[src/rtl/nibble_serial_add_ctrl_pkg.sv]
// Shared definitions for the nibble-serial adder sequencer.
// Holds the nibble slice width and the sequencer state encoding.
package nibble_serial_add_ctrl_pkg;

    localparam int NIBBLE_W = 4;

    typedef enum logic [1:0] {
        IDLE = 2'd0,
        RUN  = 2'd1,
        DONE = 2'd2
    } state_t;

endpackage

[src/rtl/nibble_serial_add_ctrl_adder.sv]
// Team 4-bit ripple-carry adder slice, used as the single datapath element
// of the nibble-serial adder.
module B_4xFullAdderRipple (
    input  logic       cin,
    input  logic [3:0] a,
    input  logic [3:0] b,
    output logic       cout,
    output logic [3:0] sum
);

    logic [4:0] carry;

    always_comb begin
        carry[0] = cin;
        sum      = '0;
        for (int i = 0; i < 4; i++) begin
            sum[i]       = a[i] ^ b[i] ^ carry[i];
            carry[i + 1] = (a[i] & b[i]) | (carry[i] & (a[i] ^ b[i]));
        end
    end

    assign cout = carry[4];

endmodule

[src/rtl/nibble_serial_add_ctrl.sv]
// Wide unsigned adder built from one 4-bit slice reused once per clock,
// least significant nibble first, with a one-cycle done pulse at the end.
module nibble_serial_add_ctrl #(
    parameter int N_NIBBLES = 4
) (
    input  logic                     clk,
    input  logic                     reset,
    input  logic                     start,
    input  logic [4*N_NIBBLES-1:0]   a,
    input  logic [4*N_NIBBLES-1:0]   b,
    input  logic                     cin,
    output logic                     ready,
    output logic                     busy,
    output logic                     done,
    output logic [4*N_NIBBLES-1:0]   sum,
    output logic                     cout
);

    import nibble_serial_add_ctrl_pkg::*;

    localparam int W     = NIBBLE_W * N_NIBBLES;
    localparam int IDX_W = (N_NIBBLES > 1) ? $clog2(N_NIBBLES) : 1;
    localparam logic [IDX_W-1:0] LAST_IDX = IDX_W'(N_NIBBLES - 1);

    state_t           state_q;
    logic [W-1:0]     opA_q;
    logic [W-1:0]     opB_q;
    logic [W-1:0]     sum_q;
    logic             carry_q;
    logic             cout_q;
    logic [IDX_W-1:0] idx_q;
    logic             ready_q;
    logic             busy_q;
    logic             done_q;

    logic [NIBBLE_W-1:0] nibA;
    logic [NIBBLE_W-1:0] nibB;
    logic [NIBBLE_W-1:0] nibSum;
    logic                nibCout;

    assign nibA = opA_q[int'(idx_q) * NIBBLE_W +: NIBBLE_W];
    assign nibB = opB_q[int'(idx_q) * NIBBLE_W +: NIBBLE_W];

    B_4xFullAdderRipple uSlice (
        .cin  (carry_q),
        .a    (nibA),
        .b    (nibB),
        .cout (nibCout),
        .sum  (nibSum)
    );

    // idx stops at the top nibble; leaving RUN is what prevents it wrapping.
    always_ff @(posedge clk) begin
        if (reset) begin
            state_q <= IDLE;
            opA_q   <= '0;
            opB_q   <= '0;
            sum_q   <= '0;
            carry_q <= 1'b0;
            cout_q  <= 1'b0;
            idx_q   <= '0;
            ready_q <= 1'b1;
            busy_q  <= 1'b0;
            done_q  <= 1'b0;
        end else begin
            done_q <= 1'b0;
            case (state_q)
                IDLE, DONE: begin
                    if (start) begin
                        opA_q   <= a;
                        opB_q   <= b;
                        carry_q <= cin;
                        idx_q   <= '0;
                        state_q <= RUN;
                        ready_q <= 1'b0;
                        busy_q  <= 1'b1;
                    end else begin
                        state_q <= IDLE;
                        ready_q <= 1'b1;
                        busy_q  <= 1'b0;
                    end
                end
                RUN: begin
                    sum_q[int'(idx_q) * NIBBLE_W +: NIBBLE_W] <= nibSum;
                    carry_q <= nibCout;
                    if (idx_q == LAST_IDX) begin
                        cout_q  <= nibCout;
                        state_q <= DONE;
                        done_q  <= 1'b1;
                        ready_q <= 1'b1;
                        busy_q  <= 1'b0;
                    end else begin
                        idx_q <= idx_q + 1'b1;
                    end
                end
                default: begin
                    state_q <= IDLE;
                    ready_q <= 1'b1;
                    busy_q  <= 1'b0;
                end
            endcase
        end
    end

    assign ready = ready_q;
    assign busy  = busy_q;
    assign done  = done_q;
    assign sum   = sum_q;
    assign cout  = cout_q;

endmodule

[config.mk]
export PLATFORM = asap7
export DESIGN_NAME = nibble_serial_add_ctrl
export DESIGN_NICKNAME = d
export VERILOG_FILES = /design/src/rtl/nibble_serial_add_ctrl_pkg.sv /design/src/rtl/nibble_serial_add_ctrl_adder.sv /design/src/rtl/nibble_serial_add_ctrl.sv
export SDC_FILE = /design/constraint.sdc
export NUM_CORES = 1
export LEC_CHECK = 0
export BUFFER_PORTS_ARGS = -buffer_cell BUFx2_ASAP7_75t_R
export CORE_MARGIN = 1.5
export CORE_UTILIZATION = 62
export CORNER = BC
export CTS_BUF_LIST = BUFx8_ASAP7_75t_R
export CTS_CLUSTER_DIAMETER = 15
export DETAILED_ROUTE_END_ITERATION = 12
export GPL_TIMING_DRIVEN = 0
export PLACE_DENSITY = 0.95
export RECOVER_POWER = 25
export SKIP_CTS_REPAIR_TIMING = 1
export SYNTH_ARGS = -nofsm -noshare
export SYNTH_HDL_FRONTEND = slang
export SYNTH_SLANG_ARGS = --single-unit
[constraint.sdc]
# times in ps, capacitances in fF
create_clock -name clk -period 475 [get_ports clk]
set_input_delay 0 -clock clk [delete_from_list [all_inputs] [get_ports clk]]
set_output_delay 0 -clock clk [all_outputs]
set_load 10 [all_outputs]
[asap7_excerpts/config.mk]
# Excerpt of asap7/config.mk
# A value set with ?= is a default, which the design's own settings replace.
export DONT_USE_CELLS          = *x1p*_ASAP7* *xp*_ASAP7*
export DONT_USE_CELLS          += SDF* ICG*
export PLACE_DENSITY ?= 0.60
export MIN_ROUTING_LAYER       ?= M2
export MIN_CLK_ROUTING_LAYER   ?= M4
export MAX_ROUTING_LAYER       ?= M7
[asap7_excerpts/tech.lef]
# Excerpt of asap7/lef/asap7_tech_1x_201209.lef
LAYER M1
  TYPE ROUTING ;
  DIRECTION VERTICAL ;
  PITCH 0.036 ;
  WIDTH 0.018 ;
END M1
LAYER M2
  TYPE ROUTING ;
  DIRECTION HORIZONTAL ;
  WIDTH 0.018 ;
  PITCH 0.045 0.036 ;
END M2
LAYER M3
  TYPE ROUTING ;
  DIRECTION VERTICAL ;
  PITCH 0.036 ;
  WIDTH 0.018 ;
END M3
LAYER M4
  TYPE ROUTING ;
  DIRECTION HORIZONTAL ;
  PITCH 0.048 ;
  WIDTH 0.024 ;
END M4
LAYER M5
  TYPE ROUTING ;
  DIRECTION VERTICAL ;
  PITCH 0.048 ;
  WIDTH 0.024 ;
END M5
LAYER M6
  TYPE ROUTING ;
  DIRECTION HORIZONTAL ;
  PITCH 0.064 ;
  WIDTH 0.032 ;
END M6
LAYER M7
  TYPE ROUTING ;
  DIRECTION VERTICAL ;
  PITCH 0.064 ;
  WIDTH 0.032 ;
  TYPE ROUTING ;
  DIRECTION VERTICAL ;
END M7
# Excerpt of asap7/lef/asap7sc7p5t_28_R_1x_220121a.lef
SITE asap7sc7p5t
  CLASS CORE ;
  SIZE 0.054 BY 0.270 ;
END asap7sc7p5t
[asap7_excerpts/setRC.tcl]
# Excerpt of asap7/setRC.tcl
# Resistance in kohm and capacitance in fF, per um of wire. Final timing uses extracted values instead.
set_layer_rc -layer M2 -resistance 4.62311E-02 -capacitance 1.84542E-01
set_layer_rc -layer M3 -resistance 3.63251E-02 -capacitance 1.53955E-01
set_layer_rc -layer M4 -resistance 2.03083E-02 -capacitance 1.89434E-01
set_layer_rc -layer M5 -resistance 1.93005E-02 -capacitance 1.71593E-01
set_layer_rc -layer M6 -resistance 1.18619E-02 -capacitance 1.76146E-01
set_layer_rc -layer M7 -resistance 1.25311E-02 -capacitance 1.47030E-01
set_wire_rc -signal -resistance 3.23151E-02 -capacitance 1.73323E-01
set_wire_rc -clock -resistance 5.13971E-02 -capacitance 1.44549E-01
[asap7_excerpts/cells.lib]
/* Parts of the Liberty data used for synthesis and timing (excerpt, values as in the source). It
   holds, for a selection of cell families, the type with the most total area after synthesis of run
   1. It also covers part of the worst setup path after layout of run 1. Delay tables are given for
   some arcs of that path, cut to the rows and columns near its slews and loads. Of an arc's
   conditions, only those that set its delay on the path are kept. Units and nominal conditions, the
   same in each file, are given once. Everything else is left out. */
/* asap7/lib/NLDM/asap7sc7p5t_AO_RVT_FF_nldm_211120.lib.gz */
library (asap7sc7p5t_AO_RVT_FF_nldm_211120) {
  delay_model : table_lookup;
  capacitive_load_unit (1,ff);
  leakage_power_unit : "1pW";
  time_unit : "1ps";
  voltage_unit : "1V";
  input_threshold_pct_fall : 50;
  input_threshold_pct_rise : 50;
  nom_temperature : 0;
  nom_voltage : 0.77;
  output_threshold_pct_fall : 50;
  output_threshold_pct_rise : 50;
  slew_lower_threshold_pct_fall : 10;
  slew_lower_threshold_pct_rise : 10;
  slew_upper_threshold_pct_fall : 90;
  slew_upper_threshold_pct_rise : 90;
  operating_conditions (PVT_0P77V_0C) {
    process : 1;
    temperature : 0;
    voltage : 0.77;
  }
  lu_table_template (delay_template_7x7_x1) {
    variable_1 : input_net_transition;
    variable_2 : total_output_net_capacitance;
  }
  cell (AO21x1_ASAP7_75t_R) {
    area : 0.08748;
    pin (Y) {
      direction : output;
      function : "(A1 * A2) + (B)";
      timing () {
        related_pin : "B";
        timing_sense : positive_unate;
        timing_type : combinational;
        when : "(!A1 * A2)";
        cell_fall (delay_template_7x7_x1) {
          index_1 ("5, 10, 20");
          index_2 ("0.72, 1.44");
          values ( \
            "14.9859, 17.1689", \
            "16.1007, 18.2854", \
            "18.1893, 20.3957" \
          );
        }
      }
    }
    pin (A1) {
      direction : input;
      capacitance : 0.620008;
    }
    pin (A2) {
      direction : input;
      capacitance : 0.634173;
    }
    pin (B) {
      direction : input;
      capacitance : 0.634463;
    }
  }
}
/* asap7/lib/NLDM/asap7sc7p5t_INVBUF_RVT_FF_nldm_220122.lib.gz */
library (asap7sc7p5t_INVBUF_RVT_FF_nldm_211120) {
  lu_table_template (delay_template_7x7_x1) {
    variable_1 : input_net_transition;
    variable_2 : total_output_net_capacitance;
  }
  cell (BUFx3_ASAP7_75t_R) {
    area : 0.08748;
    pin (Y) {
      direction : output;
      function : "A";
      timing () {
        related_pin : "A";
        timing_sense : positive_unate;
        timing_type : combinational;
        cell_fall (delay_template_7x7_x1) {
          index_1 ("10, 20, 40");
          index_2 ("5.76, 11.52, 23.04");
          values ( \
            "18.1104, 22.91, 31.9999", \
            "21.196, 26.0084, 35.091", \
            "26.0286, 30.9357, 40.0614" \
          );
        }
      }
    }
    pin (A) {
      direction : input;
      capacitance : 0.693513;
    }
  }
  cell (INVx1_ASAP7_75t_R) {
    area : 0.04374;
    leakage_power () {
      value : 32.6162;
    }
    pin (Y) {
      direction : output;
      function : "!A";
      timing () {
        related_pin : "A";
        timing_sense : negative_unate;
        timing_type : combinational;
        cell_rise (delay_template_7x7_x1) {
          index_1 ("10, 20, 40, 80");
          index_2 ("1.44, 2.88");
          values ( \
            "8.77241, 12.5882", \
            "11.5546, 16.0743", \
            "15.3862, 21.4407", \
            "20.7902, 28.861" \
          );
        }
      }
    }
    pin (A) {
      direction : input;
      capacitance : 0.683716;
    }
  }
}
/* asap7/lib/NLDM/asap7sc7p5t_OA_RVT_FF_nldm_211120.lib.gz */
library (asap7sc7p5t_OA_RVT_FF_nldm_211120) {
  lu_table_template (delay_template_7x7_x1) {
    variable_1 : input_net_transition;
    variable_2 : total_output_net_capacitance;
  }
  cell (OA211x2_ASAP7_75t_R) {
    area : 0.11664;
    leakage_power () {
      value : 109.87;
    }
    pin (Y) {
      direction : output;
      function : "(A1 * B * C) + (A2 * B * C)";
      timing () {
        related_pin : "A1";
        timing_sense : positive_unate;
        timing_type : combinational;
        cell_rise (delay_template_7x7_x1) {
          index_1 ("10, 20, 40");
          index_2 ("1.44, 2.88");
          values ( \
            "20.7787, 23.5675", \
            "23.5121, 26.3686", \
            "28.0014, 30.8976" \
          );
        }
      }
    }
    pin (A1) {
      direction : input;
      capacitance : 0.541166;
    }
    pin (A2) {
      direction : input;
      capacitance : 0.570419;
    }
    pin (B) {
      direction : input;
      capacitance : 0.437017;
    }
    pin (C) {
      direction : input;
      capacitance : 0.447261;
    }
  }
}
/* asap7/lib/NLDM/asap7sc7p5t_SIMPLE_RVT_FF_nldm_211120.lib.gz */
library (asap7sc7p5t_SIMPLE_RVT_FF_nldm_250407) {
  lu_table_template (delay_template_7x7) {
    variable_1 : input_net_transition;
    variable_2 : total_output_net_capacitance;
  }
  cell (AND2x2_ASAP7_75t_R) {
    area : 0.08748;
    pin (Y) {
      direction : output;
      function : "(A * B)";
      timing () {
        related_pin : "B";
        timing_sense : positive_unate;
        timing_type : combinational;
        cell_fall (delay_template_7x7) {
          index_1 ("20, 40, 80");
          index_2 ("1.44, 2.88");
          values ( \
            "18.7696, 20.9977", \
            "23.5796, 25.9486", \
            "30.38, 32.9329" \
          );
        }
      }
    }
    pin (A) {
      direction : input;
      capacitance : 0.565527;
    }
    pin (B) {
      direction : input;
      capacitance : 0.577011;
    }
  }
  cell (FAx1_ASAP7_75t_R) {
    area : 0.20412;
    pin (CON) {
      direction : output;
      function : "(!A * !B) + (!A * !CI) + (!B * !CI)";
      timing () {
        related_pin : "B";
        timing_sense : negative_unate;
        timing_type : combinational;
        when : "(!A * CI)";
        cell_rise (delay_template_7x7) {
          index_1 ("5, 10, 20");
          index_2 ("0.72, 1.44, 2.88");
          values ( \
            "14.9759, 18.8182, 26.2972", \
            "16.3148, 20.2073, 27.7432", \
            "19.2649, 23.1567, 30.7468" \
          );
        }
      }
    }
    pin (SN) {
      direction : output;
      function : "(A * B * !CI) + (A * !B * CI) + (!A * B * CI) + (!A * !B * !CI)";
    }
    pin (A) {
      direction : input;
      capacitance : 2.04328;
    }
    pin (B) {
      direction : input;
      capacitance : 2.24198;
    }
    pin (CI) {
      direction : input;
      capacitance : 1.65129;
    }
  }
  cell (NAND2x1_ASAP7_75t_R) {
    area : 0.08748;
    cell_leakage_power : 73.0228;
    leakage_power () {
      value : 73.0228;
    }
    pin (Y) {
      direction : output;
      function : "(!A) + (!B)";
    }
    pin (A) {
      direction : input;
      capacitance : 1.07898;
    }
    pin (B) {
      direction : input;
      capacitance : 1.08055;
    }
  }
  cell (OR2x2_ASAP7_75t_R) {
    area : 0.08748;
    cell_leakage_power : 106.799;
    leakage_power () {
      value : 106.799;
    }
    pin (Y) {
      direction : output;
      function : "(A) + (B)";
    }
    pin (A) {
      direction : input;
      capacitance : 0.574119;
    }
    pin (B) {
      direction : input;
      capacitance : 0.572042;
    }
  }
}
/* asap7/lib/NLDM/asap7sc7p5t_SEQ_RVT_FF_nldm_220123.lib */
library (asap7sc7p5t_SEQ_RVT_FF_nldm_220123) {
  lu_table_template (delay_template_7x7) {
    variable_1 : input_net_transition;
    variable_2 : total_output_net_capacitance;
  }
  cell (DFFHQNx1_ASAP7_75t_R) {
    area : 0.2916;
    leakage_power () {
      value : 150.698;
    }
    pin (QN) {
      direction : output;
      function : "IQN";
      timing () {
        related_pin : "CLK";
        timing_sense : non_unate;
        timing_type : rising_edge;
        cell_fall (delay_template_7x7) {
          index_1 ("10, 20, 40");
          index_2 ("1.44, 2.88, 5.76, 11.52");
          values ( \
            "37.3171, 43.095, 51.954, 66.7169", \
            "40.0331, 45.8049, 54.6668, 69.46", \
            "43.9543, 49.7248, 58.5865, 73.3693" \
          );
        }
      }
    }
    pin (CLK) {
      direction : input;
      capacitance : 0.52201;
    }
    pin (D) {
      direction : input;
      capacitance : 0.62135;
    }
    ff (IQN,IQNN) {
      clocked_on : "CLK";
      next_state : "!D";
    }
  }
}
# [Word-level counts from Yosys, hierarchy flattened]
# Cells that the tools add are included.
[classes] reduce_logical=8 add_sub_neg=2 n_mux=16 multipliers=0 div=0 n_lt_le_gt_ge=0 n_bitwise=21 shift=4 eq_ne=6
[op_table] op="negation 4 -> 33 bit" n=1
[op_table] op="variable shift 4 x 33 -> 16 bit (first input constant)" n=1
[op_table] op="variable part select 4 x 33 -> 16 bit" n=1
[op_table] op="variable part select 16 x 5 -> 4 bit" n=2
[op_table] op="bitwise mux 16 bit" n=1
[op_table] op="AND 1 bit" n=8
[op_table] op="one-hot mux 2 bit (2 select lines)" n=2
[op_table] op="bitwise XOR 1 bit" n=8
[op_table] op="two-way mux 1 bit" n=7
[op_table] op="two-way mux 2 bit" n=3
[op_table] op="inequality test 2 bit (second input constant)" n=3
[op_table] op="one-hot mux 1 bit (2 select lines)" n=3
[op_table] op="AND reduction 2 bit" n=3
[op_table] op="== test 2 bit (second input constant)" n=2
[op_table] op="bitwise OR 1 bit" n=4
[op_table] op="OR reduction 2 bit" n=2
[op_table] op="AND reduction 3 bit" n=1
[op_table] op="adder 2 x 1 -> 2 bit (second input constant)" n=1
[op_table] op="== test 2 x 1 -> 1 bit (second input constant)" n=1
[op_table] op="zero test 2 bit" n=1
[op_table] op="nonzero test 2 bit" n=1
[op_table] op="inverter 1 bit" n=1
[totals] register_bits=57 mem_count=0 ramBits=0 output_inout_bits=20 mem_bits_ro=0 in_bits=36 latchBits=0 elab_cells=67

# [Logic depth before layout (Yosys ltp)]
# Gate-level depths: netlist of run 1.
[logic_depth] ltp_word=11 ltp_mapped=13 depth_no_buf=12

# [By module]
# Synthesis of run 1 repeated with hierarchy kept, for this count alone.
[unflattened] hier_cells=289 area_unflattened_um2=37.748
[by_module_without_submodules] mod="nibble_serial_add_ctrl" area_each_um2=36.348 cells_per_inst=277 instances=1 seq_area_each_um2=16.330
[by_module_without_submodules] mod="B_4xFullAdderRipple" area_each_um2=1.400 cells_per_inst=12 instances=1 seq_area_each_um2=0.000

# [Worst setup path after synthesis of run 1]
# No wires, ideal clock.
[synth_timing] path_kind="register -> register" startpoint="reg idx_q[1]" endpoint="reg sum_q[11] (netlist: sum[11])" synth_period_minus_slack_ps=311.4 t_arrival_ps=296.2 setup_slack_ps=163.6 t_required_ps=459.8 setup_time_ps=15.2 path_buffers=2 path_stages_with_launch=14 cell_sequence="DFFHQNx1 -> BUFx3 -> BUFx3 -> AND2x2 -> AO21x1 -> OA21x2 -> FAx1 -> FAx1 -> INVx1 -> FAx1 -> INVx1 -> FAx1 -> INVx1 -> OA211x2"
[synth_between] elab_chain_len=11 elab_cells_between_ends=23 cone_classes="add/sub: 1; shift: 4; mux: 1; bitwise: 17"
[synth_lines] element="start: declaration" line_no="nibble_serial_add_ctrl.sv:31" source="logic [IDX_W-1:0] idx_q;"
[synth_lines] element="start signal: assignment" line_no="nibble_serial_add_ctrl.sv:93" source="idx_q <= idx_q + 1'b1;"
[synth_lines] element="variable part select 16 x 5 -> 4 bit, on equally long branches" line_no="nibble_serial_add_ctrl.sv:41, nibble_serial_add_ctrl.sv:42"
[synth_lines] element="bitwise XOR 1 bit" line_no="nibble_serial_add_ctrl_adder.sv:17, nibble_serial_add_ctrl_adder.sv:18"
[synth_lines] element="AND 1 bit" line_no="nibble_serial_add_ctrl_adder.sv:18" source="carry[i + 1] = (a[i] & b[i]) | (carry[i] & (a[i] ^ b[i]));"
[synth_lines] element="bitwise OR 1 bit" line_no="nibble_serial_add_ctrl_adder.sv:18"
[synth_lines] element="AND 1 bit" line_no="nibble_serial_add_ctrl_adder.sv:18"
[synth_lines] element="bitwise OR 1 bit" line_no="nibble_serial_add_ctrl_adder.sv:18"
[synth_lines] element="AND 1 bit" line_no="nibble_serial_add_ctrl_adder.sv:18"
[synth_lines] element="bitwise OR 1 bit" line_no="nibble_serial_add_ctrl_adder.sv:18"
[synth_lines] element="bitwise XOR 1 bit" line_no="nibble_serial_add_ctrl_adder.sv:17" source="sum[i] = a[i] ^ b[i] ^ carry[i];"
[synth_lines] element="variable part select 4 x 33 -> 16 bit" line_no="nibble_serial_add_ctrl.sv:84" source="sum_q[int'(idx_q) * NIBBLE_W +: NIBBLE_W] <= nibSum;"
[synth_lines] element="bitwise mux 16 bit (*)" line_no="nibble_serial_add_ctrl.sv:84"
[synth_lines] element="end signal: indexed assignment" line_no="nibble_serial_add_ctrl.sv:84"
[synth_lines] element="end: declaration" line_no="nibble_serial_add_ctrl.sv:28" source="logic [W-1:0] sum_q;"
# Mark *: on every way between the ends. The rest lies on a longest branch, timed or not.
# A chain may end at the register's enable or synchronous reset.

# [Worst setup path in the final report of run 1]
# Ends and elaborated chain as after synthesis.

# [Cells and area after synthesis of run 1, for the excerpt's cell types]
[synth_cell_usage] lib_cell="DFFHQNx1" n=56 total_area_um2=16.330
[synth_cell_usage] lib_cell="OA211x2" n=56 total_area_um2=6.532
[synth_cell_usage] lib_cell="NAND2x1" n=48 total_area_um2=4.199
[synth_cell_usage] lib_cell="INVx1" n=39 total_area_um2=1.706
[synth_cell_usage] lib_cell="OR2x2" n=14 total_area_um2=1.225
[synth_cell_usage] lib_cell="AO21x1" n=10 total_area_um2=0.875
[synth_cell_usage] lib_cell="FAx1" n=4 total_area_um2=0.816
[synth_cell_usage] lib_cell="BUFx3" n=7 total_area_um2=0.612
[synth_cell_usage] lib_cell="AND2x2" n=4 total_area_um2=0.350
[synth_cell_usage] lib_cell="other types (15)" n=46 total_area_um2=4.461
[synth_cell_usage] lib_cell="total" n=284 total_area_um2=37.106

# [Slew, load and delay along the final worst setup path of run 1]
# Extracted parasitics: loads include the wires, and delays are computed at the effective capacitance, not at the whole load.
[layout_path_start] path_kind="register -> register" launch_clock_arrival_ps=39.9
[layout_arcs] lib_cell="DFFHQNx1" arc="CLK to QN" edges="rise to fall" wire_delay_in_ps=0.0 input_slew_ps=17.9 fanout=4 load_fF=4.04 arc_delay_ps=48.5 t_out_ps=88.4
[layout_arcs] lib_cell="BUFx3" arc="A to Y" edges="fall to fall" wire_delay_in_ps=0.4 input_slew_ps=31.6 fanout=10 load_fF=9.47 arc_delay_ps=26.6 t_out_ps=115.4
[layout_arcs] lib_cell="BUFx3" arc="A to Y" edges="fall to fall" wire_delay_in_ps=1.6 input_slew_ps=21.2 fanout=10 load_fF=10.38 arc_delay_ps=24.7 t_out_ps=141.6
[layout_arcs] lib_cell="AND2x2" arc="B to Y" edges="fall to fall" wire_delay_in_ps=1.4 input_slew_ps=22.4 fanout=1 load_fF=0.70 arc_delay_ps=18.2 t_out_ps=161.2
[layout_arcs] lib_cell="AO21x1" arc="B to Y" edges="fall to fall" wire_delay_in_ps=0.0 input_slew_ps=5.7 fanout=1 load_fF=0.91 arc_delay_ps=15.7 t_out_ps=176.9
[layout_arcs] lib_cell="OA21x2" arc="A2 to Y" edges="fall to fall" wire_delay_in_ps=0.1 input_slew_ps=8.6 fanout=1 load_fF=2.98 arc_delay_ps=20.2 t_out_ps=197.2
[layout_arcs] lib_cell="FAx1" arc="B to CON" edges="fall to rise" wire_delay_in_ps=0.6 input_slew_ps=12.7 fanout=1 load_fF=2.55 arc_delay_ps=26.7 t_out_ps=224.5
[layout_arcs] lib_cell="FAx1" arc="A to CON" edges="rise to fall" wire_delay_in_ps=0.3 input_slew_ps=44.9 fanout=1 load_fF=1.15 arc_delay_ps=19.6 t_out_ps=244.4
[layout_arcs] lib_cell="INVx1" arc="A to Y" edges="fall to rise" wire_delay_in_ps=0.1 input_slew_ps=26.0 fanout=1 load_fF=1.78 arc_delay_ps=13.8 t_out_ps=258.3
[layout_arcs] lib_cell="FAx1" arc="CI to CON" edges="rise to fall" wire_delay_in_ps=0.1 input_slew_ps=17.3 fanout=1 load_fF=1.01 arc_delay_ps=15.8 t_out_ps=274.3
[layout_arcs] lib_cell="INVx1" arc="A to Y" edges="fall to rise" wire_delay_in_ps=0.1 input_slew_ps=21.2 fanout=1 load_fF=2.19 arc_delay_ps=14.1 t_out_ps=288.5
[layout_arcs] lib_cell="FAx1" arc="A to SN" edges="rise to fall" wire_delay_in_ps=0.2 input_slew_ps=18.4 fanout=2 load_fF=2.05 arc_delay_ps=46.7 t_out_ps=335.4
[layout_arcs] lib_cell="INVx1" arc="A to Y" edges="fall to rise" wire_delay_in_ps=0.1 input_slew_ps=44.3 fanout=3 load_fF=2.42 arc_delay_ps=20.1 t_out_ps=355.6
[layout_arcs] lib_cell="OA211x2" arc="A1 to Y" edges="rise to rise" wire_delay_in_ps=0.1 input_slew_ps=25.3 fanout=1 load_fF=0.73 arc_delay_ps=23.3 t_out_ps=379.1
[layout_capture] t_arrival_ps=379.1 t_required_ps=507.6 setup_slack_ps=128.5

==> results_tabular.tex, run 1 <==
\begin{tabular}{lr}
\hline
Metric & Value \\
\hline
\multicolumn{2}{l}{\textbf{Detailed routing}} \\
Via total after detailed routing & 3014 \\
Residual DRC & 0 \\
Number of vias per cell after detailed routing & 6.524 \\
Per-cell routed wire length & 1.857 µm \\
Number of iterations in the first detailed-routing pass & 6 \\
Detailed Route Iter0 Violations & 78 \\
Antenna-violating nets left & 0 \\
Routed wire length & 858 µm \\
\multicolumn{2}{l}{\textbf{Logic synthesis}} \\
Synthesized instance count & 284 \\
FFs w/ async S/R, synth & 0\% \\
Top\_reg\_cell synth & DFFHQNx1\_ASAP7\_75t\_R \\
Most numerous cell types in the synthesized netlist & DFFHQNx1\_ASAP7\_75t\_R, OA211x2\_ASAP7\_75t\_R, NAND2x1\_ASAP7\_75t\_R, INVx1\_ASAP7\_75t\_R, OR2x2\_ASAP7\_75t\_R \\
Cells taking the most area after synthesis & DFFHQNx1\_ASAP7\_75t\_R, OA211x2\_ASAP7\_75t\_R, NAND2x1\_ASAP7\_75t\_R \\
Register bit count reported by yosys & 56 \\
Syn\_area\_per\_cell & 0.1307 µm² \\
Proportion of synthesized chip area in sequential cells & 44.01\% \\
Post-Synthesis Net Count & 324 \\
Synth unique cells & 24 \\
Area share of the leading cell type in the synthesized netlist & 44.01\% \\
Synthesis warning total & 1 \\
Synth Cell Area & 37.11 µm² \\
Post-synthesis cell type with the largest combined area & DFFHQNx1\_ASAP7\_75t\_R \\
\multicolumn{2}{l}{\textbf{Pwr}} \\
Peak ir drop on the vdd network & 0.002990 V \\
Power density over the cells & 8685 nW/µm² \\
Pleak & 30.83 nW \\
\multicolumn{2}{l}{\textbf{Clocking}} \\
Clock tree root buffer cell & BUFx8\_ASAP7\_75t\_R \\
Worst-path clk slew & 18 ps \\
CTS H-tree depth & 2 \\
TritonCTS Sinks & 56 \\
Worst-Skew Late Latency & 40 ps \\
Number of CTS-inserted buffers & 5 \\
Clock Tree Buf Depth & 2 \\
TritonCTS clock tree & built \\
\multicolumn{2}{l}{\textbf{Timing}} \\
Aggregate negative setup slack & 0 ps \\
Worst setup skew after layout & 3.738 ps \\
Slew Viols, Final & 0 \\
Max transition margin & 78.55\% \\
Fmax achieved & 2886 MHz \\
Minimum period implied by the final worst setup slack & 346.5 ps \\
Fin Hold WS & 0.4041 ps \\
Count of endpoints failing hold in the final timing report & 0 \\
Number of setup violations in the final report & 0 \\
Setup repair after global routing missed its margin & false \\
Final critical-path share of the clock period & 72.95\% \\
Transition time of the tightest slew-check pin & 68.64 ps \\
\multicolumn{2}{l}{\textbf{Worst setup path}} \\
Slowest CP cell & DFFHQNx1\_ASAP7\_75t\_R \\
Critical Path Max Stage Delay & 49 ps \\
Buffers and inverters on the worst path & 5 \\
Worst Reg-to-Reg Cells & 13 \\
Worst path cell trace & BUFx3 -> BUFx3 -> AND2x2 -> AO21x1 -> OA21x2 -> FAx1 -> FAx1 -> INVx1 -> FAx1 -> INVx1 -> FAx1 -> INVx1 -> OA211x2 \\
R2r setup slk & 129 ps \\
Setup crit end kind & flop \\
Critical Path Fanout Max & 10 \\
Worst endpoint required time & 508 ps \\
Most common cell type on the critical path & FAx1\_ASAP7\_75t\_R \\
Delay-heaviest family, CP & adder cells \\
Data arrival time at the worst-slack endpoint & 379 ps \\
Setup CP Type & reg2reg \\
Launching point of the worst reg2reg path & idx\_q[1]\$\_SDFFE\_PP0P\_ \\
Startpoint kind of the worst setup timing path & flop \\
R2R Path End & sum[11]\$\_SDFFE\_PP0P\_ \\
\multicolumn{2}{l}{\textbf{Final layout}} \\
Storage element area & 16.33 µm² \\
Share of post-route cells with drive strength above 1 & 55.91\% \\
Count of fill cells added during filler insertion & 238 \\
Number of nets in the final layout & 445 \\
Area Growth Syn to Fin & 29.90\% \\
Total area of multi-input combinational cells & 17.07 µm² \\
Finished layout cell area & 48.20 µm² \\
Diodes inserted & 0 \\
\multicolumn{2}{l}{\textbf{Floorplan}} \\
Chip Width & 10.74 µm \\
Total Die Area & 115.3 µm² \\
Total core area & 58.38 µm² \\
Row Count & 28 \\
Top-level I/O count & 56 \\
Effective utilization at floorplan & 63.56\% \\
Die Height & 10.74 µm \\
\multicolumn{2}{l}{\textbf{GRT}} \\
Remaining global-route overflow & 0 \\
First-pass GRT wire length & 1142 µm \\
Largest net degree at the start of global routing & 19 \\
Total Routing Usage GR & 7.786\% \\
Vias in the first global route & 2567 \\
\multicolumn{2}{l}{\textbf{Placement}} \\
Port bufs & 54 \\
Cell area reported after detailed placement & 42.68 µm² \\
Final GP Congestion & 0.5048 \\
Placed wire-length estimate & 549.9 µm \\
\multicolumn{2}{l}{\textbf{Min path}} \\
Worst Hold Launch & reset \\
Hold path endpoint & state\_q[1]\$\_SDFFE\_PP0P\_ \\
Hold path cells & 4 \\
Path class of the lowest-slack min-delay path & in2reg \\
\multicolumn{2}{l}{\textbf{Run}} \\
Max cap viols & 0 \\
\multicolumn{2}{l}{\textbf{Run status}} \\
Status & finished clean \\
\hline
\end{tabular}
==> cells by family (layout without fill, tap and decap cells) <==
group           count (synthesis)  after routing  share of synthesized area [%]
compound gates                 81             81                          24.60
simple gates                   80             80                          19.21
buf+inv                        63            185                          9.980
flops                          56             56                          44.01
fa+ha+maj                       4              4                          2.200
==> per-layer routing <==
metal	up-vias	wire [µm]	track usage, %
M7	-	0	0
M6	0	0	0
M5	0	34	2.288
M4	42	77	3.173
M3	197	455	16.52
M2	1599	291	15.79
M1	1176	-	-
==> area by class of cell <==
class | count | area share [%]
sequential | 56 | 33.88
tap | 56 | 3.388
clock buffer | 5 | 1.815
inverter | 41 | 3.841
timing repair buffer | 114 | 17.24
multi-input combinational | 165 | 35.42
clock inverter | 3 | 0.5747
buffer | 22 | 3.841
==> tightest hold or removal path, delay by kind of cell <==
kind | cells | cell delay [ps]
buffers and inverters | 3 | 42
and+or+nand+nor | 1 | 11
==> power by group <==
| part | switching [W] | internal (W) |
|---|---|---|
| sequential | 0.00000860 | 0.000193 |
| combinational | 0.0000520 | 0.0000485 |
| clock | 0.0000641 | 0.0000524 |
==> per-stage QoR <==
| step | setup slack [ps] | power, W | utilization, % | std cells |
|---|---|---|---|---|
| finish | 128.5 | 0.0004186 | 82.57 | 462 |
| global route | 122.7 | 0.0004259 | 82.57 | 462 |
| CTS | 140.9 | 0.0004048 | 75.07 | 402 |
| detailed placement | 139.2 | 0.0002946 | 73.10 | 394 |
| global placement | 142.7 | 0.0002932 | 73.10 | 394 |
| floorplan | 163.6 | 0.0002774 | - | 284 |
==> flip-flops by register name (all words and copies together), names as in the netlist <==
name / count
opB_q: 16
busy: 1
state_q: 1
idx_q: 2
sum: 16
ready: 1
carry_q: 1
opA_q: 16
done: 1
cout: 1
==> worst max path at each step <==
stage	cells past startpoint	startpoint	to
final	13	idx_q[1]$_SDFFE_PP0P_	sum[11]$_SDFFE_PP0P_
after global routing	13	idx_q[1]$_SDFFE_PP0P_	sum[15]$_SDFFE_PP0P_
after CTS	13	idx_q[1]$_SDFFE_PP0P_	sum[11]$_SDFFE_PP0P_
after detailed placement	13	idx_q[1]$_SDFFE_PP0P_	sum[11]$_SDFFE_PP0P_
after global placement	13	idx_q[1]$_SDFFE_PP0P_	sum[7]$_SDFFE_PP0P_
after floorplan	13	idx_q[1]$_SDFFE_PP0P_	sum[11]$_SDFFE_PP0P_
==> layout by cell type, fill, tap and decap left out, types with 2 or more instances in the layout <==
master / count
AND2x2_ASAP7_75t_R: 4
AND4x1_ASAP7_75t_R: 2
AO21x1_ASAP7_75t_R: 10
BUFx2_ASAP7_75t_R: 127
BUFx3_ASAP7_75t_R: 7
BUFx6f_ASAP7_75t_R: 2
BUFx8_ASAP7_75t_R: 5
DFFHQNx1_ASAP7_75t_R: 56
FAx1_ASAP7_75t_R: 4
INVx1_ASAP7_75t_R: 39
INVx4_ASAP7_75t_R: 3
NAND2x1_ASAP7_75t_R: 48
NOR2x1_ASAP7_75t_R: 5
OA211x2_ASAP7_75t_R: 56
OA21x2_ASAP7_75t_R: 6
OAI21x1_ASAP7_75t_R: 6
OR2x2_ASAP7_75t_R: 14
OR3x1_ASAP7_75t_R: 2
OR4x1_ASAP7_75t_R: 3
Power figures use the tool's default switching activity.
==> run 2, diff against run 1 <==
--- a/config.mk
+++ b/config.mk
@@ -7,13 +7,13 @@
 export LEC_CHECK = 0
 export BUFFER_PORTS_ARGS = -buffer_cell BUFx2_ASAP7_75t_R
 export CORE_MARGIN = 1.5
-export CORE_UTILIZATION = 62
+export CORE_UTILIZATION = 57
 export CORNER = BC
 export CTS_BUF_LIST = BUFx8_ASAP7_75t_R
 export CTS_CLUSTER_DIAMETER = 15
 export DETAILED_ROUTE_END_ITERATION = 12
 export GPL_TIMING_DRIVEN = 0
-export PLACE_DENSITY = 0.95
+export PLACE_DENSITY = 0.93
 export RECOVER_POWER = 25
 export SKIP_CTS_REPAIR_TIMING = 1
 export SYNTH_ARGS = -nofsm -noshare
==> constraint.sdc (replaced) <==
# times in ps, capacitances in fF
create_clock -name clk -period 320 [get_ports clk]
set_input_delay 0 -clock clk [delete_from_list [all_inputs] [get_ports clk]]
set_output_delay 0 -clock clk [all_outputs]
set_load 10 [all_outputs]
==> results_tabular.tex, run 2 (synthesized netlist as in run 1, its figures left out) <==
\begin{tabular}{lr}
\hline
Metric & Value \\
\hline
\multicolumn{2}{l}{\textbf{Worst setup path}} \\
Delay-heaviest family, CP & buffers and inverters (was adder cells) \\
Critical Path Max Stage Delay & 48 ps (was 49 ps) \\
Setup crit end kind & flop (unchanged) \\
Worst path cell trace & BUFx6f -> BUFx3 -> OA211x2 -> INVx1 -> OA21x2 -> FAx1 -> FAx1 -> INVx1 -> FAx1 -> INVx1 -> FAx1 -> BUFx3 -> INVx1 -> OA211x2 (was BUFx3 -> BUFx3 -> AND2x2 -> AO21x1 -> OA21x2 -> FAx1 -> FAx1 -> INVx1 -> FAx1 -> INVx1 -> FAx1 -> INVx1 -> OA211x2) \\
R2r setup slk & 7 ps (was 129 ps) \\
Critical Path Fanout Max & 10 (unchanged) \\
Worst endpoint required time & 352 ps (was 508 ps) \\
Data arrival time at the worst-slack endpoint & 345 ps (was 379 ps) \\
Buffers and inverters on the worst path & 7 (was 5) \\
Setup CP Type & reg2reg (unchanged) \\
Slowest CP cell & DFFHQNx1\_ASAP7\_75t\_R (unchanged) \\
Startpoint kind of the worst setup timing path & flop (unchanged) \\
\multicolumn{2}{l}{\textbf{Detailed routing}} \\
Per-cell routed wire length & 1.733 µm (was 1.857 µm) \\
M3 wire len & 403 µm (was 455 µm) \\
Routed wire length & 813 µm (was 858 µm) \\
Detailed Route Iter0 Violations & 124 (was 78) \\
DRT M2 WL & 289 µm (was 291 µm) \\
Via total after detailed routing & 3021 (was 3014) \\
Number of iterations in the first detailed-routing pass & 4 (was 6) \\
Antenna-violating nets left & 0 (unchanged) \\
Number of vias per cell after detailed routing & 6.441 (was 6.524) \\
WL M4 & 85 µm (was 77 µm) \\
Residual DRC & 0 (unchanged) \\
\multicolumn{2}{l}{\textbf{Placement}} \\
Placed wire-length estimate & 552.5 µm (was 549.9 µm) \\
Final GP Congestion & 0.5182 (was 0.5048) \\
Worst-case setup slack after placement & -17.37 ps (was 139.2 ps) \\
Port bufs & 54 (unchanged) \\
Inst Count DP & 396 (was 394) \\
\multicolumn{2}{l}{\textbf{Floorplan}} \\
Effective utilization at floorplan & 58.90\% (was 63.56\%) \\
Total core area & 63.00 µm² (was 58.38 µm²) \\
Total Die Area & 122.5 µm² (was 115.3 µm²) \\
Top-level I/O count & 56 (unchanged) \\
Die Height & 11.07 µm (was 10.74 µm) \\
Chip Width & 11.07 µm (was 10.74 µm) \\
Row Count & 29 (was 28) \\
\multicolumn{2}{l}{\textbf{Timing}} \\
Number of setup violations in the final report & 0 (unchanged) \\
Worst setup skew after layout & 2.274 ps (was 3.738 ps) \\
Max transition margin & 79.35\% (was 78.55\%) \\
Minimum period implied by the final worst setup slack & 312.8 ps (was 346.5 ps) \\
Count of endpoints failing hold in the final timing report & 0 (unchanged) \\
Post-route setup slack & 7.217 ps (was 128.5 ps) \\
Slew Viols, Final & 0 (unchanged) \\
Aggregate negative setup slack & 0 ps (unchanged) \\
Final critical-path share of the clock period & 97.74\% (was 72.95\%) \\
Transition time of the tightest slew-check pin & 66.09 ps (was 68.64 ps) \\
Fmax achieved & 3197 MHz (was 2886 MHz) \\
\multicolumn{2}{l}{\textbf{Min path}} \\
Path class of the lowest-slack min-delay path & in2reg (unchanged) \\
\multicolumn{2}{l}{\textbf{Final layout}} \\
Post-layout instance count excluding filler cells & 469 (was 462) \\
Area Growth Syn to Fin & 31.28\% (was 29.90\%) \\
Diodes inserted & 0 (unchanged) \\
Leading cell types in the layout, fill and taps excluded & BUFx2\_ASAP7\_75t\_R, OA211x2\_ASAP7\_75t\_R, DFFHQNx1\_ASAP7\_75t\_R (unchanged) \\
Number of nets in the final layout & 450 (was 445) \\
Most common cell after layout, fill and taps aside & BUFx2\_ASAP7\_75t\_R (unchanged) \\
Share of post-route cells with drive strength above 1 & 56.45\% (was 55.91\%) \\
\multicolumn{2}{l}{\textbf{Pwr}} \\
Power density over the cells & 12540 nW/µm² (was 8685 nW/µm²) \\
Switching share of total power & 28.54\% (was 29.80\%) \\
Pleak & 31.66 nW (was 30.83 nW) \\
Net load switching power & 0.0001744 W (was 0.0001248 W) \\
Power share of the combinational group & 24.8\% (was 24.0\%) \\
Internal power of the cells & 0.0004366 W (was 0.0002938 W) \\
Flop pwr share & 49.0\% (was 48.1\%) \\
Clock network fraction of total power & 26.2\% (was 27.8\%) \\
Peak ir drop on the vdd network & 0.003871 V (was 0.002990 V) \\
\multicolumn{2}{l}{\textbf{Run}} \\
Max cap viols & 0 (unchanged) \\
\multicolumn{2}{l}{\textbf{GRT}} \\
Remaining global-route overflow & 0 (unchanged) \\
First-pass GRT wire length & 1129 µm (was 1142 µm) \\
Vias in the first global route & 2481 (was 2567) \\
Largest net degree at the start of global routing & 17 (was 19) \\
Total Routing Usage GR & 7.096\% (was 7.786\%) \\
\multicolumn{2}{l}{\textbf{Clocking}} \\
Number of CTS-inserted buffers & 5 (unchanged) \\
Worst-Skew Late Latency & 38 ps (was 40 ps) \\
TritonCTS clock tree & built (unchanged) \\
Clock tree root buffer cell & BUFx8\_ASAP7\_75t\_R (unchanged) \\
Worst-path clk slew & 15 ps (was 18 ps) \\
Clock Tree Buf Depth & 2 (unchanged) \\
CTS H-tree depth & 2 (unchanged) \\
TritonCTS Sinks & 56 (unchanged) \\
\multicolumn{2}{l}{\textbf{Run status}} \\
Status & finished clean (unchanged) \\
\hline
\end{tabular}
run 2: power groups by stage:
stage,logic [W],clock network (W),registers (W)
6_report,0.000151,0.000160,0.000299
5_1_grt,0.000157,0.000169,0.000300
4_1_cts,0.000130,0.000159,0.000299
3_5_place_dp,0.000130,0,0.000308
3_3_place_gp,0.000128,0,0.000307
2_1_floorplan,0.000106,0,0.000306
run 2: area by class of cell:
cell class / instances / area (µm²)
Buffer: 22 / 1.968
Clock buffer: 5 / 0.8748
Clock inverter: 3 / 0.1750
Fill cell: 279 / 14.29
Inverter: 41 / 1.852
Multi-Input combinational cell: 165 / 17.07
Sequential cell: 56 / 16.34
Tap cell: 58 / 1.691
Timing Repair Buffer: 119 / 8.733
run 2: worst min-delay path: cells and delay by family:
family | cells | cell delay [ps]
compound gates | 2 | 24
buf+inv | 3 | 28
run 2: per-layer routing:
metal  track usage (%)  part of all wire (%)
M7                   0                     0
M2               15.21                    36
M5               2.328                   4.2
M6                   0                     0
M4               3.331                    10
M3               13.81                    50
run 2: worst paths after layout:
check | from | endpoint | cells after the start
worst max-delay path | idx_q[1]$_SDFFE_PP0P_ | sum[15]$_SDFFE_PP0P_ | 14
worst min-delay path | cin | carry_q$_SDFFE_PP0P_ | 5
worst max register to register | idx_q[1]$_SDFFE_PP0P_ | sum[15]$_SDFFE_PP0P_ | 14
worst min register to register | ready$_SDFFE_PP1P_ | ready$_SDFFE_PP1P_ | 2
run 2: metrics by stage:
| step | util, % | total power, W | area (µm²) | hold WS [ps] |
|---|---|---|---|---|
| after CTS | 69.50 | 0.0005887 | 43.78 | -25.11 |
| after global routing | 77.32 | 0.0006258 | 48.71 | 2.107 |
| after global placement | 67.83 | 0.0004354 | 42.73 | 14.58 |
| after floorplan | - | 0.0004118 | 37.11 | 11.08 |
| final | 77.32 | 0.0006110 | 48.71 | 2.711 |
| after detailed placement | 67.83 | 0.0004372 | 42.73 | 15.65 |
==> run 3, diff against run 2 <==
--- a/config.mk
+++ b/config.mk
@@ -6,7 +6,7 @@
 export NUM_CORES = 1
 export LEC_CHECK = 0
 export BUFFER_PORTS_ARGS = -buffer_cell BUFx2_ASAP7_75t_R
-export CORE_MARGIN = 1.5
+export CORE_MARGIN = 1
 export CORE_UTILIZATION = 57
 export CORNER = BC
 export CTS_BUF_LIST = BUFx8_ASAP7_75t_R
==> results_tabular.tex, run 3 (synthesized netlist as in run 1, its figures left out) <==
\begin{tabular}{lr}
\hline
Metric & Value \\
\hline
\multicolumn{2}{l}{\textbf{Run status}} \\
Status & complete, but fails checks (was finished clean) \\
Failing checks & negative hold slack \\
\multicolumn{2}{l}{\textbf{Pwr}} \\
Power density over the cells & 12790 nW/µm² (was 12540 nW/µm²) \\
Net load switching power & 0.0001721 W (was 0.0001744 W) \\
Power share of the combinational group & 24.3\% (was 24.8\%) \\
Clock network fraction of total power & 27.4\% (was 26.2\%) \\
Pleak & 31.26 nW (was 31.66 nW) \\
Flop pwr share & 48.3\% (was 49.0\%) \\
Peak ir drop on the vdd network & 0.003330 V (was 0.003871 V) \\
Internal power of the cells & 0.0004475 W (was 0.0004366 W) \\
Switching share of total power & 27.77\% (was 28.54\%) \\
\multicolumn{2}{l}{\textbf{Placement}} \\
Port bufs & 54 (unchanged) \\
Placed wire-length estimate & 521.5 µm (was 552.5 µm) \\
Inst Count DP & 396 (unchanged) \\
Final GP Congestion & 0.5139 (was 0.5182) \\
Worst-case setup slack after placement & -17.25 ps (was -17.37 ps) \\
\multicolumn{2}{l}{\textbf{Timing}} \\
Minimum period implied by the final worst setup slack & 312.7 ps (was 312.8 ps) \\
Transition time of the tightest slew-check pin & 71.37 ps (was 66.09 ps) \\
Aggregate negative setup slack & 0 ps (unchanged) \\
Post-route setup slack & 7.317 ps (was 7.217 ps) \\
Fmax achieved & 3198 MHz (was 3197 MHz) \\
Fin Hold WS & -0.1557 ps (was 2.711 ps) \\
Count of endpoints failing hold in the final timing report & 1 (was 0) \\
Final critical-path share of the clock period & 97.71\% (was 97.74\%) \\
Max transition margin & 77.70\% (was 79.35\%) \\
Number of setup violations in the final report & 0 (unchanged) \\
Worst setup skew after layout & 2.321 ps (was 2.274 ps) \\
Slew Viols, Final & 0 (unchanged) \\
\multicolumn{2}{l}{\textbf{GRT}} \\
Most utilized layer in the global route result & M2 (unchanged) \\
Vias in the first global route & 2628 (was 2481) \\
Total Routing Usage GR & 8.867\% (was 7.096\%) \\
Remaining global-route overflow & 0 (unchanged) \\
M2 usage & 18.69\% (was 15.21\%) \\
GR Layer Usage M4 & 3.285\% (was 3.331\%) \\
First-pass GRT wire length & 1156 µm (was 1129 µm) \\
M3 track demand over resource & 18.29\% (was 13.81\%) \\
Largest net degree at the start of global routing & 16 (was 17) \\
\multicolumn{2}{l}{\textbf{Worst setup path}} \\
Startpoint kind of the worst setup timing path & flop (unchanged) \\
R2r setup slk & 7 ps (about the same) \\
Setup crit end kind & flop (unchanged) \\
Buffers and inverters on the worst path & 7 (unchanged) \\
Worst path cell trace & BUFx4f -> BUFx3 -> OA211x2 -> INVx1 -> OA21x2 -> FAx1 -> FAx1 -> INVx1 -> FAx1 -> INVx1 -> FAx1 -> BUFx3 -> INVx1 -> OA211x2 (was BUFx6f -> BUFx3 -> OA211x2 -> INVx1 -> OA21x2 -> FAx1 -> FAx1 -> INVx1 -> FAx1 -> INVx1 -> FAx1 -> BUFx3 -> INVx1 -> OA211x2) \\
Setup CP Type & reg2reg (unchanged) \\
Launching point of the worst reg2reg path & idx\_q[1]\$\_SDFFE\_PP0P\_ (unchanged) \\
Slowest CP cell & DFFHQNx1\_ASAP7\_75t\_R (unchanged) \\
Worst Reg-to-Reg Cells & 14 (unchanged) \\
Critical Path Fanout Max & 10 (unchanged) \\
Data arrival time at the worst-slack endpoint & 345 ps (about the same) \\
Worst endpoint required time & 352 ps (about the same) \\
Critical Path Max Stage Delay & 41 ps (was 48 ps) \\
R2R Path End & sum[15]\$\_SDFFE\_PP0P\_ (unchanged) \\
Delay-heaviest family, CP & buffers and inverters (unchanged) \\
\multicolumn{2}{l}{\textbf{Floorplan}} \\
Row Count & 29 (unchanged) \\
Top-level I/O count & 56 (unchanged) \\
Total Die Area & 101.4 µm² (was 122.5 µm²) \\
Effective utilization at floorplan & 59.30\% (was 58.90\%) \\
Total core area & 62.58 µm² (was 63.00 µm²) \\
Chip Width & 10.07 µm (was 11.07 µm) \\
Die Height & 10.07 µm (was 11.07 µm) \\
\multicolumn{2}{l}{\textbf{Clocking}} \\
Clock tree root buffer cell & BUFx8\_ASAP7\_75t\_R (unchanged) \\
TritonCTS Sinks & 56 (unchanged) \\
Worst-Skew Late Latency & 38 ps (about the same) \\
Worst-path clk slew & 14 ps (was 15 ps) \\
CTS H-tree depth & 2 (unchanged) \\
Clock Tree Buf Depth & 2 (unchanged) \\
Number of CTS-inserted buffers & 5 (unchanged) \\
TritonCTS clock tree & built (unchanged) \\
\multicolumn{2}{l}{\textbf{Final layout}} \\
Diodes inserted & 0 (unchanged) \\
Most common cell after layout, fill and taps aside & BUFx2\_ASAP7\_75t\_R (unchanged) \\
Count of fill cells added during filler insertion & 283 (was 279) \\
Storage element area & 16.34 µm² (unchanged) \\
Post-layout instance count excluding filler cells & 465 (was 469) \\
Area Growth Syn to Fin & 30.57\% (was 31.28\%) \\
Final design utilization & 77.42\% (was 77.32\%) \\
Number of nets in the final layout & 446 (was 450) \\
Share of post-route cells with drive strength above 1 & 55.77\% (was 56.45\%) \\
Leading cell types in the layout, fill and taps excluded & BUFx2\_ASAP7\_75t\_R, OA211x2\_ASAP7\_75t\_R, DFFHQNx1\_ASAP7\_75t\_R (unchanged) \\
Total area of multi-input combinational cells & 17.07 µm² (unchanged) \\
\multicolumn{2}{l}{\textbf{Detailed routing}} \\
Residual DRC & 0 (unchanged) \\
Detailed Route Iter0 Violations & 52 (was 124) \\
Number of iterations in the first detailed-routing pass & 4 (unchanged) \\
M3 wire len & 422 µm (was 403 µm) \\
Antenna-violating nets left & 0 (unchanged) \\
WL M4 & 86 µm (was 85 µm) \\
Number of vias per cell after detailed routing & 6.398 (was 6.441) \\
Routed wire length & 794 µm (was 813 µm) \\
Via total after detailed routing & 2975 (was 3021) \\
DRT M2 WL & 261 µm (was 289 µm) \\
Per-cell routed wire length & 1.708 µm (was 1.733 µm) \\
\multicolumn{2}{l}{\textbf{Run}} \\
Max cap viols & 0 (unchanged) \\
\multicolumn{2}{l}{\textbf{Min path}} \\
Worst Hold Launch & a[15] (was cin) \\
Hold path cells & 3 (was 5) \\
Path class of the lowest-slack min-delay path & in2reg (unchanged) \\
Hold path endpoint & opA\_q[15]\$\_SDFFE\_PP0P\_ (was carry\_q\$\_SDFFE\_PP0P\_) \\
\hline
\end{tabular}
## run 3: worst max-delay path by stage
| stage | start | cells past startpoint | endpoint |
|---|---|---|---|
| after global routing | idx_q[1]$_SDFFE_PP0P_ | 14 | sum[11]$_SDFFE_PP0P_ |
| after global placement | idx_q[1]$_SDFFE_PP0P_ | 13 | sum[15]$_SDFFE_PP0P_ |
| after floorplan | idx_q[1]$_SDFFE_PP0P_ | 13 | sum[15]$_SDFFE_PP0P_ |
| after CTS | idx_q[1]$_SDFFE_PP0P_ | 13 | sum[15]$_SDFFE_PP0P_ |
| final | idx_q[1]$_SDFFE_PP0P_ | 14 | sum[15]$_SDFFE_PP0P_ |
| after detailed placement | idx_q[1]$_SDFFE_PP0P_ | 13 | sum[15]$_SDFFE_PP0P_ |
## run 3: layout make-up
type | instances | share of cell area, %
multi-input combinational | 165 | 35.24
sequential | 56 | 33.73
timing repair buffer | 115 | 17.39
buffer | 22 | 3.972
inverter | 41 | 3.822
tap | 58 | 3.491
clock buffer | 6 | 2.167
clock inverter | 2 | 0.1806
## run 3: power groups by stage
stage	Clock (W)	Sequential, W	Combinational, W
3_3_place_gp	0	0.000307	0.000128
2_1_floorplan	0	0.000306	0.000106
6_report	0.000169	0.000299	0.000151
3_5_place_dp	0	0.000308	0.000130
4_1_cts	0.000169	0.000300	0.000130
5_1_grt	0.000176	0.000300	0.000157
## run 3: worst reg2reg max path, stage delays in order, from the launching register on
cell and delay [ps]:
DFFHQNx1_ASAP7_75t_R 41, BUFx4f_ASAP7_75t_R 22, BUFx3_ASAP7_75t_R 24, OA211x2_ASAP7_75t_R 25, INVx1_ASAP7_75t_R 7, OA21x2_ASAP7_75t_R 19
FAx1_ASAP7_75t_R 21, FAx1_ASAP7_75t_R 20, INVx1_ASAP7_75t_R 12, FAx1_ASAP7_75t_R 18, INVx1_ASAP7_75t_R 13, FAx1_ASAP7_75t_R 36
BUFx3_ASAP7_75t_R 18, INVx1_ASAP7_75t_R 10, OA211x2_ASAP7_75t_R 21
## run 3: through the flow
stage                     cell area (µm²)   power, W
after floorplan                     37.11  0.0004118
after global placement              42.73  0.0004354
after detailed placement            42.73  0.0004372
after CTS                           43.87  0.0005985
after global routing                48.45  0.0006333
final                               48.45  0.0006197
## run 3: metal layers
layer / part of all wire, % / up-vias
M4: 11 / 28
M3: 53 / 211
M6: 0 / 0
M5: 3.0 / 0
M1: - / 1177
M7: 0 / -
M2: 33 / 1559
